### src/rtl/clk_ratio_mon_pkg.sv
// Shared types and defaults for the divided-clock ratio monitor.
package clk_ratio_mon_pkg;

    typedef enum logic [1:0] {
        IDLE    = 2'd0,
        MEASURE = 2'd1,
        LOCKED  = 2'd2
    } state_e;

    localparam int CNT_W_DEF    = 8;
    localparam int LOCK_CNT_DEF = 4;
    localparam int MATCH_W      = 4;

endpackage

### src/rtl/clk_ratio_mon_edge.sv
// Sampling and rising-edge detect for the monitored divided clock.
// CLK_RATIO_MON_SYNC_EN adds a two-flop synchronizer in front of the sampler.
module clk_ratio_mon_edge
    import clk_ratio_mon_pkg::*;
(
    input  logic clk_i,
    input  logic rst_ni,
    input  logic d_i,
    output logic lvl_o,
    output logic rise_o
);

    logic din;
    logic smp_q;
    logic prev_q;

`ifdef CLK_RATIO_MON_SYNC_EN
    logic [1:0] sync_q;

    always_ff @(posedge clk_i or negedge rst_ni) begin
        if (!rst_ni) begin
            sync_q <= 2'b00;
        end else begin
            sync_q <= {sync_q[0], d_i};
        end
    end

    assign din = sync_q[1];
`else
    assign din = d_i;
`endif

    always_ff @(posedge clk_i or negedge rst_ni) begin
        if (!rst_ni) begin
            smp_q  <= 1'b0;
            prev_q <= 1'b0;
        end else begin
            smp_q  <= din;
            prev_q <= smp_q;
        end
    end

    assign lvl_o  = smp_q;
    assign rise_o = smp_q & ~prev_q;

endmodule

### src/rtl/clk_ratio_monitor.sv
// Measures period/high time of a divided clock, tracks lock, flags errors.
// Build option: CLK_RATIO_MON_SYNC_EN (synchronizer on div_in).
module clk_ratio_monitor
    import clk_ratio_mon_pkg::*;
#(
    parameter int CNT_W    = CNT_W_DEF,
    parameter int LOCK_CNT = LOCK_CNT_DEF
) (
    input  logic             clk,
    input  logic             rst,
    input  logic             div_in,
    input  logic [CNT_W-1:0] exp_period,
    input  logic             clr,
    output logic [CNT_W-1:0] period,
    output logic [CNT_W-1:0] high_time,
    output logic             meas_valid,
    output logic             locked,
    output logic             err,
    output logic             timeout
);

    localparam logic [CNT_W-1:0]   CNT_ONE   = CNT_W'(1);
    localparam logic [CNT_W-1:0]   CNT_MAX   = {CNT_W{1'b1}};
    localparam logic [CNT_W-1:0]   CNT_PRE   = CNT_MAX - CNT_ONE;
    localparam logic [MATCH_W-1:0] MATCH_ONE = MATCH_W'(1);
    localparam logic [MATCH_W-1:0] LOCK_TGT  = MATCH_W'(LOCK_CNT);

    logic lvl;
    logic rise;

    state_e             state_q, state_d;
    logic [CNT_W-1:0]   cnt_q, cnt_d;
    logic [CNT_W-1:0]   hi_q, hi_d;
    logic [MATCH_W-1:0] mcnt_q, mcnt_d;
    logic [CNT_W-1:0]   period_q, period_d;
    logic [CNT_W-1:0]   high_q, high_d;
    logic               mv_q, mv_d;
    logic               err_q, err_d;
    logic               to_q, to_d;

    logic sat;
    logic match;
    logic pub;
    logic err_set;

    clk_ratio_mon_edge u_edge (
        .clk_i  (clk),
        .rst_ni (rst),
        .d_i    (div_in),
        .lvl_o  (lvl),
        .rise_o (rise)
    );

    // Saturation fires on the step into CNT_MAX, then the counter parks there
    assign sat   = ~rise & (cnt_q == CNT_PRE);
    assign match = (cnt_q == exp_period);

    always_comb begin
        cnt_d = cnt_q;
        hi_d  = hi_q;
        if (rise) begin
            cnt_d = CNT_ONE;
            hi_d  = CNT_ONE;
        end else begin
            if (cnt_q != CNT_MAX) cnt_d = cnt_q + CNT_ONE;
            if (lvl && hi_q != CNT_MAX) hi_d = hi_q + CNT_ONE;
        end
    end

    always_comb begin
        state_d = state_q;
        mcnt_d  = mcnt_q;
        pub     = 1'b0;
        err_set = 1'b0;
        unique case (state_q)
            IDLE: begin
                mcnt_d = '0;
                if (rise) state_d = MEASURE;
            end
            MEASURE: begin
                if (rise) begin
                    pub = 1'b1;
                    if (match) begin
                        mcnt_d = mcnt_q + MATCH_ONE;
                        if (mcnt_q + MATCH_ONE == LOCK_TGT) state_d = LOCKED;
                    end else begin
                        mcnt_d = '0;
                    end
                end
            end
            LOCKED: begin
                if (rise) begin
                    pub = 1'b1;
                    if (!match) begin
                        err_set = 1'b1;
                        mcnt_d  = '0;
                        state_d = MEASURE;
                    end
                end
            end
            default: state_d = IDLE;
        endcase
        if (sat) begin
            state_d = IDLE;
            mcnt_d  = '0;
        end
    end

    always_comb begin
        period_d = pub ? cnt_q : period_q;
        high_d   = pub ? hi_q : high_q;
        mv_d     = pub;
        err_d    = err_q;
        to_d     = to_q;
        if (clr) begin
            err_d = 1'b0;
            to_d  = 1'b0;
        end
        if (err_set) err_d = 1'b1;
        if (sat) to_d = 1'b1;
    end

    always_ff @(posedge clk or negedge rst) begin
        if (!rst) begin
            state_q  <= IDLE;
            cnt_q    <= '0;
            hi_q     <= '0;
            mcnt_q   <= '0;
            period_q <= '0;
            high_q   <= '0;
            mv_q     <= 1'b0;
            err_q    <= 1'b0;
            to_q     <= 1'b0;
        end else begin
            state_q  <= state_d;
            cnt_q    <= cnt_d;
            hi_q     <= hi_d;
            mcnt_q   <= mcnt_d;
            period_q <= period_d;
            high_q   <= high_d;
            mv_q     <= mv_d;
            err_q    <= err_d;
            to_q     <= to_d;
        end
    end

    assign period     = period_q;
    assign high_time  = high_q;
    assign meas_valid = mv_q;
    assign locked     = (state_q == LOCKED);
    assign err        = err_q;
    assign timeout    = to_q;

endmodule
### config.mk
export PLATFORM = ihp-sg13g2
export DESIGN_NAME = clk_ratio_monitor
export DESIGN_NICKNAME = d
export VERILOG_FILES = /design/src/rtl/clk_ratio_mon_pkg.sv /design/src/rtl/clk_ratio_mon_edge.sv /design/src/rtl/clk_ratio_monitor.sv
export SDC_FILE = /design/constraint.sdc
export NUM_CORES = 1
export LEC_CHECK = 0
export BUFFER_PORTS_ARGS = -buffer_cell sg13g2_buf_2
export CAP_MARGIN = 5
export CELL_PAD_IN_SITES_DETAIL_PLACEMENT = 1
export CELL_PAD_IN_SITES_GLOBAL_PLACEMENT = 1
export CORE_AREA = 18 18 146 137
export DETAILED_ROUTE_END_ITERATION = 8
export DIE_AREA = 0 0 164 155
export PLACE_DENSITY = 0.49
export SETUP_SLACK_MARGIN = 0.2
export SYNTH_ARGS = -nofsm -noshare
export SYNTH_HDL_FRONTEND = slang
export SYNTH_SLANG_ARGS = --single-unit
export TNS_END_PERCENT = 30
### constraint.sdc
create_clock -name clk -period 1.8 [get_ports clk]
set_input_delay 0.09 -clock clk [delete_from_list [all_inputs] [get_ports clk]]
set_output_delay 0.09 -clock clk [all_outputs]
set_load 0.1 [all_outputs]
# Word level (Yosys, flattened, before mapping)
# Cells that the tools add are included.
# Widths: inputs -> output; s select.
[totals]
register_bits = 43
inputBits = 12
output_inout_bits = 20
word_cells = 67
[op_classes]
n_addsub = 3
n_eq_ne = 13
muxes = 26
bitwise_logic = 4
reduce_logical = 10
[op_table]
columns = ["cell", "n"]
rows = [
  ["$mux 8", 4],
  ["$mux 4", 5],
  ["$add 8x1->8 const B", 2],
  ["$ne 8x8->1 const B", 2],
  ["$ne 3x3->1 const B", 5],
  ["$mux 2", 7],
  ["$pmux 4 s3", 1],
  ["$eq 8x8->1", 1],
  ["$eq 8x8->1 const B", 1],
  ["$mux 1", 8],
  ["$reduce_bool 2->1", 4],
  ["$pmux 2 s3", 1],
  ["$reduce_and 6->1", 1],
  ["$add 4x1->4 const B", 1],
  ["$eq 4x3->1 const B", 1],
  ["$reduce_and 4->1", 1],
  ["$reduce_bool 4->1", 1],
  ["$ne 3x1->1 const B", 1],
  ["$and 1x1->1", 2],
  ["$eq 2x1->1 const B", 1],
  ["$eq 2x2->1 const B", 1],
  ["$logic_not 2->1", 1],
  ["$not 1->1", 2],
  ["$reduce_or 2->1", 1],
  ["$logic_and 1x1->1", 1],
]

# Depth between registers and ports, before layout
# Gate-level depths: netlist of run 1.
[depth]
depth_word = 7
ltp_mapped = 6
depth_no_buf = 5

# Hierarchy
# From an unflattened synthesis of run 1, not the netlist that was laid out.
[unflattened]
hier_cells = 187
hier_area_um2 = 3730.3
[modules_own_cells]
columns = ["module", "n_inst", "cells_each", "area_per_inst_um2", "seq_area_each_um2"]
rows = [
  ["clk_ratio_monitor", 1, 184, 3619.7, 2008.5],
  ["clk_ratio_mon_edge", 1, 3, 110.7, 98.0],
]

# Worst setup path before layout of run 1
# No wires, ideal clock.
[synth_path]
path_kind = "reg2reg"
from = "register state_q[0]"
to = "register period_q[4] (netlist: period[4])"
setup_ns = 0.127
arrival_ns = 1.174
required_ns = 1.673
setup_slack_ns = 0.499
stages_incl_launch_ff = 6
n_path_buf = 1
synth_period_minus_slack_ns = 1.301
cell_sequence = "dfrbpq_1 > nand2b_1 > inv_1 > o21ai_1 > buf_2 > mux2_2"
[synth_via]
elab_chain_len = 3
elab_cells_between_ends = 4
classes_between = "eq/ne: 2; mux: 1; reduce/logical: 1"
[synth_rtl]
columns = ["item", "line", "text"]
rows = [
  ["from (decl)", "clk_ratio_monitor.sv:31", "state_e state_q, state_d;"],
  ["from (signal assigned)", "clk_ratio_monitor.sv:135", "state_q <= state_d;"],
  ["$eq 2x2->1", "-", ""],
  ["via locked", "clk_ratio_monitor.sv:17", "output logic locked,"],
  ["$reduce_or 2->1 (no source line)", "-", ""],
  ["$mux 1", "-", ""],
  ["to (signal assigned)", "clk_ratio_monitor.sv:139", "period_q <= period_d;"],
  ["to (decl)", "clk_ratio_monitor.sv:35", "logic [CNT_W-1:0] period_q, period_d;"],
]
# The timed path passes the listed nets, and every way through them passes these cells.
# A chain may end at the register's enable or synchronous reset.

# Worst setup path in the final report of run 1
[layout_path]
from = "register u_edge.smp_q (netlist: u_edge.lvl_o)"
to = "register mcnt_q[1]"
[layout_via]
elab_chain_len = 5
elab_cells_between_ends = 9
classes_between = "eq/ne: 3; mux: 1; bitwise: 3; reduce/logical: 2"
[layout_rtl]
columns = ["item", "line", "text"]
rows = [
  ["from (decl)", "clk_ratio_mon_edge.sv:14", "logic smp_q;"],
  ["from (signal assigned)", "clk_ratio_mon_edge.sv:38", "smp_q <= din;"],
  ["$and 1x1->1 *", "clk_ratio_mon_edge.sv:44", "assign rise_o = smp_q & ~prev_q;"],
  ["$not 1->1", "clk_ratio_monitor.sv:55", "assign sat = ~rise & (cnt_q == CNT_PRE);"],
  ["$and 1x1->1", "clk_ratio_monitor.sv:55", ""],
  ["$ne 3x3->1 (no source line) (tied with other cells)", "-", ""],
  ["$reduce_and 4->1 (no source line)", "-", ""],
  ["to (signal assigned)", "clk_ratio_monitor.sv:138", "mcnt_q <= mcnt_d;"],
  ["to (decl)", "clk_ratio_monitor.sv:34", "logic [MATCH_W-1:0] mcnt_q, mcnt_d;"],
]
# Mark *: on every way between the ends. The rest lies on a longest branch, timed or not.

==> results of run 1 <==
path summary, 6_finish.rpt:
check                      slack, ps              startpoint                     end  cells after the start
hold reg to reg                  290     hi_q[7]$_DFFE_PN0P_     hi_q[7]$_DFFE_PN0P_                      2
min in group clk                 270           exp_period[0]   mcnt_q[2]$_DFFE_PN0P_                      6
hold / removal                    70                     rst     hi_q[7]$_DFFE_PN0P_                      1
max in group asynchronous       1420                     rst  u_edge.lvl_o$_DFF_PN0_                      2
setup reg to reg                 490  u_edge.lvl_o$_DFF_PN0_   mcnt_q[1]$_DFFE_PN0P_                      5
setup / recovery                 490  u_edge.lvl_o$_DFF_PN0_   mcnt_q[1]$_DFFE_PN0P_                      5
synth_stat cells:
master    instances
nand4_1           4
nand2b_2          1
buf_1             2
nor3_1            5
nor2_1           15
and3_1            1
nor4_2            1
a21o_1            4
nand2b_1          5
buf_4             1
mux2_1           11
dfrbpq_1         43
nand2_1          13
and4_2            1
nor2b_1           4
and2_1            3
mux2_2            1
and4_1            2
nor4_1            2
inv_1            11
nand3_1          14
xnor2_1           3
xor2_1           10
a22oi_1           1
buf_2             2
o21ai_1          21
a21oi_1           9
a221oi_1          1
power groups by stage:
stage | clock network [mW] | registers [mW] | logic [mW]
3_5_place_dp | 0 | 1.51 | 0.385
3_3_place_gp | 0 | 1.51 | 0.389
6_report | 0.416 | 1.49 | 0.384
2_1_floorplan | 0 | 1.68 | 0.105
4_1_cts | 0.432 | 1.49 | 0.390
5_1_grt | 0.470 | 1.50 | 0.409
cells by family (layout without fill, tap and decap cells):
group / count (synthesis) / in the layout / synth area share
and+or+nand+nor: 71 / 71 / 0.1782
DFF: 43 / 43 / 0.5828
muxes: 12 / 12 / 0.06074
xor gates and xnor gates: 13 / 13 / 0.05221
buffers and inverters: 16 / 71 / 0.02962
AOI/OAI and AO/OA: 36 / 36 / 0.09638
metrics by stage:
stage / cells / area, um2
after floorplan: 191 / 3614
after global placement: 230 / 3943
after detailed placement: 230 / 3943
after CTS: 245 / 4117
after global routing: 246 / 4133
final: 246 / 4133
flip-flops by register name, indices dropped and copies added, names as in the netlist:
signal         flops
high_time          8
cnt_q              8
hi_q               8
state_q            2
period             8
u_edge.prev_q      1
timeout            1
meas_valid         1
u_edge.lvl_o       1
err                1
mcnt_q             4
final cells by class:
cell class	count	share of cell area
flip-flops and latches	43	0.5097
multi-input cells	132	0.3389
repair buffers	46	0.09877
clock buffers	9	0.03161
inverters	11	0.01449
clock inverters	5	0.006585
per-layer routing:
| layer | GRT usage | up-vias | part of all wire |
|---|---|---|---|
| Metal3 | 0.06974 | 4 | 0.48 |
| Metal1 | - | 804 | - |
| Metal4 | 0 | 0 | 0.0034 |
| Metal5 | 0 | - | 0 |
| Metal2 | 0.09666 | 719 | 0.52 |
critical path: stages (launching register included):
cell	delay (ps)
dfrbpq_1	270
nor2b_1	270
buf_1	230
nand2b_1	90
o21ai_1	210
o21ai_1	100
timing repair:
item	4_1_cts	5_1_grt
endpoints found under the hold margin	1	1
resized for setup	0	0
hold buffers	1	1
cells in the final DEF (no fill, tap or decap), drive strengths merged:
cell type     n
a21o          4
a21oi         9
a221oi        1
a22oi         1
and2          3
and3          1
and4          3
buf          53
dfrbpq       43
dlygate4sd3   2
inv          16
mux2         12
nand2        13
nand2b        6
nand3        14
nand4         4
nor2         15
nor2b         4
nor3          5
nor4          3
o21ai        21
xnor2         3
xor2         10
==> impl_metrics.py, run 1 <==
metrics = {
    "drt": {
        "wl_metal4_um": 24,
        "drtIter0Drc": 119,
        "vias_per_cell": 6.207,
        "wl_per_cell_um": 28.68,
        "wl_metal2_um": 3662,
        "postRouteAntennaNets": 0,
        "drt_first_pass_iters": 4,
        "route.metal3.wl_um": 3369,
        "wl_um": 7056,
        "route.detailed.drc": 0,
        "vias": 1527,
    },
    "floorplanning": {
        "fp.dieW_um": 164,
        "start_util": 0.2416,
        "coreArea_mm2": 0.01496,
        "taps": 0,
        "die_y_um": 155,
        "rows": 31,
        "io_pins": 32,
        "die_area_mm2": 0.02542,
    },
    "power_and_ir_drop": {
        "vdd_drop_max_mv": 5.846,
        "power_frac_comb": 0.168,
        "power.total_mw": 2.290,
        "p_clk_frac": 0.182,
        "p_sw_frac": 0.2487,
        "power.switching_mw": 0.5693,
        "seqPwrFrac": 0.651,
        "p_int_mw": 1.720,
        "power_density_mw_per_mm2": 553.9,
        "p_leak_nw": 673.3,
    },
    "grt": {
        "overflow": 0,
        "first_global_vias": 1738,
        "grt_max_degree": 9,
        "grtUsageTotal": 0.04095,
        "antenna_found_initial": 0,
        "grt_pass1_wl_um": 11350,
    },
    "worst_setup_path": {
        "crit_path_max_fanout": 8,
        "crit_type": "flop to flop",
        "crit_arrival_ps": 1410,
        "cp.required_ps": 1910,
        "cp-end-kind": "flop",
        "cp-start-kind": "flop",
    },
    "placed_design": {
        "post-dp-hpwl_um": 5218,
        "port_buffers": 31,
        "gp_congestion": 0.4638,
        "place_ws_ps": 495.0,
    },
    "sta": {
        "setup_viol": 0,
        "slew_headroom": 0.8786,
        "worst_pin_slew_ps": 304.3,
        "whs_ps": 66.78,
        "final_hold_viol_count": 0,
        "drv_fanout": 0,
        "layout_setup_ws_ps": 493.9,
        "worst_clock_skew_ps": 7.279,
        "drv_slew": 0,
        "fin_crit_sh": 0.7256,
        "fmax_mhz": 765.6,
        "setup_tns_ps": 0,
        "rsz0062_at_grt": "no",
        "min_period_ps": 1306,
    },
    "logic_synthesis": {
        "syn_area_mm2": 0.003614,
        "ys_seq_area_frac": 0.5828,
        "ys_warn_count": 1,
        "yosysTopAreaCell": "dfrbpq_1",
        "synth_top_area_frac": 0.5828,
        "syn_nets": 203,
        "synth_cell_types": 28,
        "yosys_register_bits": 43,
        "syn_inst": 191,
        "synth_area_per_cell_um2": 18.92,
        "synth_area_leaders": "dfrbpq_1, mux2_1, o21ai_1, xor2_1, nand3_1",
    },
    "final_layout": {
        "areaGrowthSynthToFinish_pct": 14.36,
        "register_area_mm2": 0.002107,
        "layout-drive-gt1-share": 0.1789,
        "n_fill_cell": 1082,
        "multi_input_area_mm2": 0.001401,
        "n_antenna_cell": 0,
        "final_nets": 255,
        "fin_util": 0.2763,
    },
    "clock_tree": {
        "cts_max_path_buffers": 2,
        "cts_inserted_buffers": 9,
        "clk_pin_slew_ps": 50,
        "cts-htree-levels": 3,
        "clk-insertion-delay-late_ps": 230,
        "root_buffer": "buf_4",
        "cts_num_sinks": 43,
        "cts_tree": "done",
        "postCtsSetupRepairBufs": 0,
    },
    "run_status": {
        "status": "finished clean",
    },
    "job": {
        "cap_violations": 0,
    },
    "min_path": {
        "hold_path_class": "primary input to asynchronous set/reset pin",
    },
}
No activity file was read; power rests on OpenSTA's default activity.
==> inputs of run 2 (changes only) <==
--- a/config.mk
+++ b/config.mk
@@ -12,7 +12,7 @@
 export CORE_AREA = 18 18 146 137
 export DETAILED_ROUTE_END_ITERATION = 8
 export DIE_AREA = 0 0 164 155
-export PLACE_DENSITY = 0.49
+export PLACE_DENSITY = 0.51
 export SETUP_SLACK_MARGIN = 0.2
 export SYNTH_ARGS = -nofsm -noshare
 export SYNTH_HDL_FRONTEND = slang
==> constraint.sdc (replaced) <==
create_clock -name clk -period 1.1 [get_ports clk]
set_input_delay 0.055 -clock clk [delete_from_list [all_inputs] [get_ports clk]]
set_output_delay 0.055 -clock clk [all_outputs]
set_load 0.1 [all_outputs]
==> impl_metrics.py, run 2 (synthesis gave the netlist of run 1 again) <==
metrics = {
    "placed_design": {
        "port_buffers": 31,
        "post-dp-hpwl_um": 5674,
        "post-place-cells": 261,
        "gp_congestion": 0.4670,
        "dpl-instance-area_mm2": 0.004211,
    },
    "final_layout": {
        "layout-drive-gt1-share": 0.3425,
        "layout_common_cells": "buf_2, buf_1, dfrbpq_1",
        "post-route-cell-area_mm2": 0.004779,
        "fin_util": 0.3194,
        "finalNonFillerCells": 292,
        "areaGrowthSynthToFinish_pct": 32.23,
        "final_nets": 301,
        "final_common_cell": "buf_2",
        "n_antenna_cell": 0,
    },
    "sta": {
        "final_hold_viol_count": 0,
        "setup_viol": 0,
        "fin_crit_sh": 0.9522,
        "min_period_ps": 1047,
        "drv_fanout": 0,
        "fmax_mhz": 954.7,
        "slew_headroom": 0.9100,
        "worst_pin_slew_ps": 225.8,
        "worst_clock_skew_ps": 4.124,
        "rsz0062_at_grt": "yes",
        "drv_slew": 0,
    },
    "drt": {
        "vias": 1688,
        "drtIter0Drc": 70,
        "wl_um": 7545,
        "route.metal3.wl_um": 3586,
        "wl_metal2_um": 3872,
        "wl_per_cell_um": 25.84,
        "highest_layer": "Metal4",
        "wl_metal4_um": 86,
        "drt_first_pass_iters": 4,
        "postRouteAntennaNets": 0,
        "vias_per_cell": 5.781,
        "route.detailed.drc": 0,
    },
    "floorplanning": {
        "coreArea_mm2": 0.01496,
        "taps": 0,
        "die_y_um": 155,
        "io_pins": 32,
        "fp.dieW_um": 164,
        "die_area_mm2": 0.02542,
        "start_util": 0.2416,
        "rows": 31,
    },
    "clock_tree": {
        "cts_num_sinks": 43,
        "cts_inserted_buffers": 9,
        "cts_tree": "done",
        "cts_max_path_buffers": 2,
        "clk_pin_slew_ps": 50,
        "cts-htree-levels": 3,
        "root_buffer": "buf_4",
        "clk-insertion-delay-late_ps": 230,
    },
    "worst_setup_path": {
        "crit_type": "flop to flop",
        "path_cells": "xor2_1, nor4_2, and2_2, buf_2, a21o_1, a221oi_1",
        "cp-end-kind": "flop",
        "cp-start-kind": "flop",
        "cp.required_ps": 1210,
        "path_delay_family": "simple AND/OR/NAND/NOR gates",
        "r2r.worst_path.cells": 6,
        "cp.depth": 6,
        "path_buf_inv": 1,
        "crit_path_max_fanout": 4,
        "crit_arrival_ps": 1150,
        "cpMaxStageDelayCell": "dfrbpq_2",
        "slowest_delay_ps": 200,
    },
    "job": {
        "cap_violations": 0,
    },
    "power_and_ir_drop": {
        "p_clk_frac": 0.175,
        "power_frac_comb": 0.205,
        "p_sw_frac": 0.2499,
        "p_leak_nw": 639.4,
        "power.switching_mw": 0.9678,
        "seqPwrFrac": 0.619,
        "p_int_mw": 2.905,
        "power_density_mw_per_mm2": 810.5,
        "vdd_drop_max_mv": 8.748,
    },
    "grt": {
        "grt_max_degree": 9,
        "first_global_vias": 1862,
        "antenna_found_initial": 0,
        "grtUsageTotal": 0.04327,
        "grt_pass1_wl_um": 12100,
        "overflow": 0,
    },
    "min_path": {
        "hold_path_class": "primary input to asynchronous set/reset pin",
    },
    "run_status": {
        "status": "finished clean",
    },
}
run 2: cell count changes in the layout (fill, tap and decap cells not counted), sizes merged:
cell  previous run  this run
buf             53        99
run 2: path summary, 6_finish.rpt:
check,from,slack (ps),end
min in group clk,exp_period[0],250,mcnt_q[0]$_DFFE_PN0P_
max reg2reg,cnt_q[1]$_DFFE_PN0P_,50,state_q[0]$_DFFE_PN0P_
min reg2reg,high_time[6]$_DFFE_PN0P_,290,high_time[6]$_DFFE_PN0P_
max,cnt_q[1]$_DFFE_PN0P_,50,state_q[0]$_DFFE_PN0P_
max in group asynchronous,rst,730,period[5]$_DFFE_PN0P_
min,rst,70,cnt_q[6]$_DFFE_PN0P_
run 2: through the flow:
stage	total power, mW	setup TNS (ps)	worst slack [ps]	hold WS [ps]
detailed placement	3.146	-198.9	-43.23	157.0
floorplan	2.917	0	31.41	87.23
global route	4.038	-175.9	-51.79	61.45
CTS	3.869	0	51.81	70.65
global placement	3.147	-5.365	-2.445	157.6
finish	3.874	0	52.59	72.19
run 2: area by class of cell:
type                            count  area (um2)
Clock buffer                        9       130.6
Inverter                           11       65.32
Timing Repair Buffer               92       934.4
Multi-Input combinational cell    132        1495
Fill cell                        1070       10180
Sequential cell                    43        2126
Clock inverter                      5       27.22
run 2: routing by layer:
layer,up-vias,GRT usage
Metal4,0,0
Metal2,771,0.1024
Metal5,-,0
Metal3,18,0.07351
Metal1,899,-
run 2: what timing repair did:
item | 4_1_cts | 5_1_grt
pin swaps | 8 | 21
endpoints found under the hold margin | 2 | 0
resized for setup | 11 | 42
hold buffers | 2 | 0
endpoints found under the setup margin | 32 | 41
setup buffers | 6 | 9
run 2: power by group through the flow:
stage	registers [mW]	logic, mW	clock network [mW]
floorplan	2.74	0.173	0
global placement	2.42	0.732	0
detailed placement	2.42	0.730	0
CTS	2.39	0.769	0.705
global route	2.42	0.851	0.772
finish	2.40	0.795	0.679
